## src/rtl/reg_share_arbiter_pkg.sv

```systemverilog
// Shared definitions for the two-requester shared-register arbiter.
package reg_share_arbiter_pkg;

  // Sequencer states
  typedef enum logic [1:0] {
    IDLE = 2'b00,
    LOAD = 2'b01,
    HOLD = 2'b10
  } state_t;

  // Requester indices (also the mux select value for each requester)
  localparam logic REQ0 = 1'b0;
  localparam logic REQ1 = 1'b1;

  // Default parameterisation
  localparam int unsigned DEF_W        = 4;
  localparam int unsigned DEF_HOLD_MAX = 8;

  // Index of the requester that is not k
  function automatic logic other(input logic k);
    return (k == REQ0) ? REQ1 : REQ0;
  endfunction

endpackage

```

## src/rtl/reg_share_arbiter_share_reg.sv

```systemverilog
// Shared W-bit register with a 2:1 input mux and load enable.
module share_reg
  import reg_share_arbiter_pkg::*;
#(
  parameter int unsigned W = DEF_W
) (
  input  logic         c,
  input  logic         re,
  input  logic         ld,
  input  logic         sel,
  input  logic [W-1:0] d0,
  input  logic [W-1:0] d1,
  output logic [W-1:0] q
);

  // Capture the selected data word on the falling edge whenever ld is high
  always_ff @(negedge c or posedge re) begin
    if (re) begin
      q <= '0;
    end else if (ld) begin
      q <= (sel == REQ1) ? d1 : d0;
    end
  end

endmodule

```

## src/rtl/reg_share_arbiter.sv

```systemverilog
// Round-robin arbiter and load sequencer for one shared register.
// The FSM owns grants, mux select, load enable, timeout and the
// round-robin pointer; the datapath lives in share_reg.
module reg_share_arbiter
  import reg_share_arbiter_pkg::*;
#(
  parameter int unsigned W        = DEF_W,
  parameter int unsigned HOLD_MAX = DEF_HOLD_MAX
) (
  input  logic         c,
  input  logic         re,
  input  logic         req0,
  input  logic         req1,
  input  logic [W-1:0] d0,
  input  logic [W-1:0] d1,
  output logic         gnt0,
  output logic         gnt1,
  output logic         sel,
  output logic         ld,
  output logic [W-1:0] q,
  output logic         tmo
);

  localparam int unsigned   CW      = $clog2(HOLD_MAX + 1);
  localparam logic [CW-1:0] CNT_MAX = CW'(HOLD_MAX);

  state_t        state;
  logic          ptr;
  logic [CW-1:0] cnt;
  logic [CW-1:0] cnt_nxt;
  logic          pick;
  logic          own_req;
  logic          oth_req;

  // Winner selection from IDLE, owner/other request views, saturating count
  always_comb begin
    pick    = REQ0;
    own_req = 1'b0;
    oth_req = 1'b0;
    cnt_nxt = cnt;
    if (req0 && req1) begin
      pick = ptr;
    end else if (req1) begin
      pick = REQ1;
    end
    // sel always names the current owner while a grant is held
    own_req = (sel == REQ1) ? req1 : req0;
    oth_req = (sel == REQ1) ? req0 : req1;
    if (cnt != CNT_MAX) begin
      cnt_nxt = cnt + CW'(1);
    end
  end

  // Sequencer FSM with registered grant, select, load and timeout outputs
  always_ff @(negedge c or posedge re) begin
    if (re) begin
      state <= IDLE;
      gnt0  <= 1'b0;
      gnt1  <= 1'b0;
      sel   <= REQ0;
      ld    <= 1'b0;
      tmo   <= 1'b0;
      ptr   <= REQ0;
      cnt   <= '0;
    end else begin
      tmo <= 1'b0;
      unique case (state)
        IDLE: begin
          if (req0 || req1) begin
            state <= LOAD;
            gnt0  <= (pick == REQ0);
            gnt1  <= (pick == REQ1);
            sel   <= pick;
            ld    <= 1'b1;
            cnt   <= '0;
          end
        end
        LOAD: begin
          // Load completes here regardless of the owner's request level
          state <= HOLD;
          ld    <= 1'b0;
          cnt   <= '0;
        end
        HOLD: begin
          if (!own_req || (cnt_nxt == CNT_MAX)) begin
            // Normal release and timeout share one path; tmo only when
            // the owner was still requesting
            tmo <= own_req;
            ptr <= other(sel);
            cnt <= '0;
            if (oth_req) begin
              state <= LOAD;
              gnt0  <= (other(sel) == REQ0);
              gnt1  <= (other(sel) == REQ1);
              sel   <= other(sel);
              ld    <= 1'b1;
            end else begin
              state <= IDLE;
              gnt0  <= 1'b0;
              gnt1  <= 1'b0;
            end
          end else begin
            cnt <= cnt_nxt;
          end
        end
        default: begin
          state <= IDLE;
          gnt0  <= 1'b0;
          gnt1  <= 1'b0;
          ld    <= 1'b0;
          cnt   <= '0;
        end
      endcase
    end
  end

  share_reg #(
    .W(W)
  ) u_share_reg (
    .c  (c),
    .re (re),
    .ld (ld),
    .sel(sel),
    .d0 (d0),
    .d1 (d1),
    .q  (q)
  );

endmodule

```

## config.mk

```make
export PLATFORM = ihp-sg13g2
export DESIGN_NAME = reg_share_arbiter
export DESIGN_NICKNAME = d
export VERILOG_FILES = /design/src/rtl/reg_share_arbiter_pkg.sv /design/src/rtl/reg_share_arbiter_share_reg.sv /design/src/rtl/reg_share_arbiter.sv
export SDC_FILE = /design/constraint.sdc
export NUM_CORES = 1
export LEC_CHECK = 0
export ABC_AREA = 1
export BUFFER_PORTS_ARGS = -buffer_cell sg13g2_buf_1
export CELL_PAD_IN_SITES_DETAIL_PLACEMENT = 1
export CELL_PAD_IN_SITES_GLOBAL_PLACEMENT = 2
export CORE_MARGIN = 20
export CORE_UTILIZATION = 37
export DETAILED_ROUTE_END_ITERATION = 8
export GPL_TIMING_DRIVEN = 0
export PLACE_DENSITY_LB_ADDON = 0.1
export SETUP_SLACK_MARGIN = 0.15
export SYNTH_ARGS = -nofsm -noshare
export SYNTH_HDL_FRONTEND = slang
export SYNTH_HIERARCHICAL = 1
export SYNTH_SLANG_ARGS = --single-unit
```

## constraint.sdc

```tcl
create_clock -name c -period 1.8 [get_ports c]
set_input_delay 0.27 -clock c [delete_from_list [all_inputs] [get_ports c]]
set_output_delay 0.27 -clock c [all_outputs]
set_load 0.05 [all_outputs]
```

After elaboration in Yosys (flattened, before gate mapping)
Index checks and enable logic that the tools add are counted.

$add $sub $neg: 1. Equality and inequality tests: 7. Muxes and demuxes: 31. Bitwise operators: 2. Reductions and logical operators: 11.

Operator list (number): $mux 1 (19); $mux 4 (4); $pmux 4 s2 (1); $ne 2x2->1 const B (3); $pmux 1 s3 (2); $pmux 2 s3 (1); $reduce_and 3->1 (2); $add 4x1->4 const B (1); $eq 4x4->1 const B (1); $mux 2 (2); $ne 4x4->1 const B (1); $pmux 1 s2 (2); $reduce_and 2->1 (2); $reduce_and 4->1 (1); $eq 2x1->1 const B (1); $eq 2x2->1 const B (1); $logic_not 2->1 (1); $logic_or 1x1->1 (2); $not 1->1 (2); $reduce_bool 2->1 (1); $logic_and 1x1->1 (1); $logic_not 1->1 (1).

Register bits: 16. Output and inout bits: 9. Word-level logic and storage cells: 61.

Longest topological paths before layout
Gate-level depths: netlist (run 1).

Depth in word-level cells: 6. Depth in mapped cells: 9. Mapped depth without buffers: 8.

Cells and area by module
The synthesis (run 1) kept the hierarchy.

By module, submodules not included: reg_share_arbiter (times used 1, cells an instance 82, area each 1224.7 um2, sequential area each 587.9 um2); share_reg (times used 1, cells an instance 31, area each 451.8 um2, sequential area each 196.0 um2).

==> flow_summary.yaml, run 1 <==
sta:
  tightest_slew_ps: 252
  skew_ps: 36.8
  final_max_slew_viol_count: 0
  rsz0062_at_grt: "yes"
  tns_ps: 0
  setup_viol: 0
  relSlewSlack_pct: 89.9
  fin_ws_ps: 76.5
  drv_fanout: 0
  holdWs_ps: 300
  finalHoldViolations: 0
clock_network:
  insertion_delay_ps: 250
  htreeDepth: 2
  ctsRootBufferMaster: "buf_2"
  cts_made_buffers: 5
  cts_buffer_depth: 2
  cts.sinks: 16
  clk_pin_slew_ps: 30
  cts_tree: "done"
  hold_buffers: 0
placement:
  place_ws_ps: -247
  hpwlAfterDp_um: 2480
  port_buffers: 20
  gp_congestion: 0.487
pwr:
  p_leak_uw: 0.116
  peakVddDrop_v: 0.00392
  power_uw: 1830
  power_density_nw_per_um2: 748
worst_hold_path:
  min_path_cells: 2
  min_path_type: "reg2reg"
floorplanning:
  coreArea_um2: 4290
  tap_cells: 0
  fp.dieH_um: 107
  io_pins: 21
  dieArea_um2: 11500
  die_x_um: 107
  start_util_pct: 39.1
  rows: 17
synthesis:
  syn_inst: 113
  synth_warnings: 4
  synth_flop_cell: "dfrbpq_1"
  synthesis.nets: 125
  ys_types: 21
  synthesis.area_um2: 1680
  ys_ff_latch: 16
  yosysSeqAreaShare_pct: 46.8
  avgSynthCellArea_um2: 14.8
global_route:
  antenna_found_initial: 0
  grt_pass1_wl_um: 5440
  grt_pass1_vias: 891
  grt_max_degree: 9
  grtUsageTotal_pct: 4.58
  grt.overflow.total: 0
route:
  ant_nets: 0
  dr_wl_metal4_um: 94
  wl_um: 3720
  first_pass_iters: 4
  metal3_length_um: 1510
  wl_metal2_um: 2110
  drc: 0
  wire_per_inst_um: 21.1
  routed-via-count: 893
  drtIter0Drc: 46
  viasPerCell: 5.07
finish:
  layout_commonest_cell: "buf_1"
  num-fill-cells: 307
  diodes: 0
  nets: 190
  mostFrequentLayoutCells: "buf_1, nand2_1, inv_1, nand2_2, buf_8"
  drive_above_1_share_pct: 36.9
  syn2layout_area_growth_pct: 46.0
setup_path:
  cp-end-kind: "output pin"
  crit_arrival_ps: 1450
  critPathKind: "reg2out"
  worstPathMaxFanout: 2
  start_kind: "flop"
  worst_r2r_path_depth: 10
  cp_data_required_time_ps: 1530
status:
  status: "finished clean"
job:
  cap_viol_max_count: 0
## worst paths after layout
check	from	to	slack [ps]
setup / recovery	sel$_DFFE_NP0P_	sel	80
hold / removal	ptr$_DFFE_NP0P_	ptr$_DFFE_NP0P_	300
setup reg to reg	sel$_DFFE_NP0P_	sel$_DFFE_NP0P_	640
hold reg to reg	ptr$_DFFE_NP0P_	ptr$_DFFE_NP0P_	300
max in group asynchronous	re	gnt0$_DFFE_NP0P_	320
min in group asynchronous	re	u_share_reg/q[1]$_DFFE_NP0P_	1210
## per-layer routing
metal	part of all wire (%)	GRT usage, %
Metal5	0	0
Metal4	2.5	0
Metal3	41	7.22
Metal2	57	11.7
## per-stage QoR
step                      instance area (µm²)  util (%)  cells
after global routing                     2450      57.1    176
final                                    2450      57.1    176
after CTS                                2380      55.6    171
after floorplan                          1700         -    113
after detailed placement                 1880      43.8    137
after global placement                   1850      43.1    133
## cell usage after synthesis (2+ instances only)
cell type	n	share of area [%]
nand2_2	13	8.4
nand2_1	25	11
nor2_1	2	0.87
nor2b_1	2	1.1
inv_1	10	3.2
dfrbpq_1	16	47
nand3_1	6	3.2
inv_2	3	1.3
inv_4	2	1.3
nor2_2	7	4.5
nand4_1	2	1.3
nand2b_1	7	3.8
o21ai_1	7	3.8
nor2b_2	4	3.0
## where the power goes
group | internal [µW] | switching [µW] | total, µW
logic | 438 | 431 | 868
clock network | 82.8 | 133 | 215
registers | 685 | 61.3 | 747
## area by class of cell
class	instances	area, µm²	area share [%]
plain buffers	1	23.6	0.964
multi-input cells	80	764	31.2
clock buffers	5	45.4	1.85
inverters	14	129	5.26
flip-flops and latches	16	800	32.7
repair buffers	44	599	24.5
clock inverters	16	87.1	3.56
## state kept, by name, indices dropped and copies added (netlist names)
| signal | count |
|---|---|
| cnt | 4 |
| gnt0 | 1 |
| gnt1 | 1 |
| ld | 1 |
| ptr | 1 |
| sel | 1 |
| state | 2 |
| tmo | 1 |
| u_share_reg/q | 4 |
## worst max-delay path, cell delays in order, from the launching register on
cell and delay [ps]:
dfrbpq_2 190, buf_8 80, buf_16 80
## logic make-up after synthesis
family,Yosys count,share of synthesized area [%]
flip-flops,16,46.8
AND/OR/NAND/NOR,71,39.7
XOR/XNOR,1,0.866
buffers and inverters,17,8.33
AO/OA/AOI/OAI,8,4.33
## timing repair
| action | 4_1_cts | 5_1_grt |
|---|---|---|
| pin swaps | 2 | 3 |
| endpoints found under the setup margin | 19 | 19 |
| setup buffers | 15 | 5 |
| resized for setup | 47 | 6 |
| gates cloned | 0 | 0 |
Note: power is estimated with default switching activity, not from simulation.
==> run 2, diff against run 1 <==
--- a/config.mk
+++ b/config.mk
@@ -14,7 +14,7 @@
 export DETAILED_ROUTE_END_ITERATION = 8
 export GPL_TIMING_DRIVEN = 0
 export PLACE_DENSITY_LB_ADDON = 0.1
-export SETUP_SLACK_MARGIN = 0.15
+export SETUP_SLACK_MARGIN = 0.05
 export SYNTH_ARGS = -nofsm -noshare
 export SYNTH_HDL_FRONTEND = slang
 export SYNTH_HIERARCHICAL = 1
==> run 2 against run 1 <==
  * Final cell count shrank 6.8%
  * Largest power group unchanged
  * Setup slack lost 11 ps
  * Register-to-register slack is essentially flat
  * Largest cell class unchanged
==> flow_summary.yaml, run 2 (synthesis results as in run 1) <==
clock_network:
  hold_buffers: 0
  cts_made_buffers: 5
  cts_tree: "done"
  cts_buffer_depth: 2
  insertion_delay_ps: 210
  htreeDepth: 2
  clk_pin_slew_ps: 30
  cts.sinks: 16
  ctsRootBufferMaster: "buf_2"
route:
  drtIter0Drc: 42
  wire_per_inst_um: 19.9
  first_pass_iters: 4
  viasPerCell: 5.02
  routed-via-count: 823
  ant_nets: 0
  wl_um: 3270
  drc: 0
floorplanning:
  start_util_pct: 39.1
  die_x_um: 107
  dieArea_um2: 11500
  coreArea_um2: 4290
  tap_cells: 0
  fp.dieH_um: 107
  rows: 17
  io_pins: 21
sta:
  holdWs_ps: 289
  drv_fanout: 0
  rsz0062_at_grt: "yes"
  relSlewSlack_pct: 90.0
  final_max_slew_viol_count: 0
  skew_ps: 4.69
  setup_viol: 0
  finalHoldViolations: 0
  tightest_slew_ps: 251
placement:
  gp_congestion: 0.487
  hpwlAfterDp_um: 2480
  port_buffers: 20
finish:
  layout_commonest_cell: "nand2_1"
  diodes: 0
  drive_above_1_share_pct: 32.9
  multi_input_area_um2: 757
  syn2layout_area_growth_pct: 32.0
  num-fill-cells: 323
  nets: 178
  mostFrequentLayoutCells: "nand2_1, inv_1, buf_1, nand2_2, dfrbpq_1"
  ff_latch_area_um2: 787
  reg_top3: "cnt (4), u_share_reg/q (4), state (2)"
global_route:
  grtUsageTotal_pct: 4.19
  grt_max_degree: 9
  antenna_found_initial: 0
  grt_pass1_vias: 851
  grt.overflow.total: 0
  grt_pass1_wl_um: 5030
setup_path:
  crit_arrival_ps: 1460
  worst_r2r_path_depth: 10
  r2r_end: "sel$_DFFE_NP0P_"
  cp-end-kind: "output pin"
  r2r_start: "sel$_DFFE_NP0P_"
  reg2reg_setup_slack_ps: 650
  cp_data_required_time_ps: 1530
  critPathKind: "reg2out"
  start_kind: "flop"
  worstPathMaxFanout: 4
worst_hold_path:
  min_path_type: "reg2reg"
  min_from: "gnt0$_DFFE_NP0P_"
  min_path_cells: 2
  hold_end: "gnt0$_DFFE_NP0P_"
pwr:
  power_uw: 1680
  power_density_nw_per_um2: 759
  p_leak_uw: 0.127
  peakVddDrop_v: 0.00369
status:
  status: "finished clean"
job:
  cap_viol_max_count: 0
[run 2: cell types whose count changed in the layout (fill, tap and decap cells not counted), moves of 2 or more]
cell / previous run / this run
buf_16: 3 / 1
buf_4: 0 / 4
buf_8: 11 / 6
buf_1: 30 / 20
dfrbpq_1: 7 / 14
dfrbpq_2: 9 / 2
[run 2: metal layers]
| layer | global-route usage, % | wire [µm] | share of wire (%) | up-vias |
|---|---|---|---|---|
| Metal1 | - | - | - | 464 |
| Metal2 | 10.1 | 1850 | 56 | 357 |
| Metal3 | 7.06 | 1410 | 43 | 2 |
| Metal4 | 0 | 10 | 0.31 | 0 |
| Metal5 | 0 | 0 | 0 | - |
[run 2: worst max path at each step]
stage	endpoint	start	cells past startpoint
after floorplan	sel$_DFFE_NP0P_	req1	9
after global placement	sel$_DFFE_NP0P_	req0	10
after detailed placement	sel$_DFFE_NP0P_	req0	10
after CTS	sel	sel$_DFFE_NP0P_	2
after global routing	sel	sel$_DFFE_NP0P_	2
final	sel	sel$_DFFE_NP0P_	2
[run 2: cell type report]
class	count	share of cell area (%)
Multi-Input combinational cell	80	34.2
Buffer	1	1.07
Timing Repair Buffer	32	17.4
Clock buffer	5	2.05
Sequential cell	16	35.6
Clock inverter	16	3.93
Inverter	14	5.82
[run 2: worst max-delay path, cell delays in order, from the launching register on]
cell and delay, ps:
dfrbpq_2 190, buf_8 80, buf_16 80
[run 2: metrics by stage]
step	setup slack (ps)	instances	TNS, ps	utilization (%)	instance area [µm²]
5_1_grt	15.7	164	0	51.6	2210
4_1_cts	10.8	157	0	48.4	2080
2_1_floorplan	3.11	113	0	-	1700
3_3_place_gp	-238	133	-1950	43.1	1850
6_report	65.9	164	0	51.6	2210
3_5_place_dp	-247	137	-2000	43.8	1880
[run 2: power breakdown]
group          switching, µW  internal, µW
logic                    407           339
registers               55.0           673
clock network            125          82.6
[run 2: timing repair]
action / in CTS / in global routing
endpoints found under the setup margin: 17 / 9
setup buffers: 1 / 7
pin swaps: 0 / 2
gates resized for setup: 20 / 11
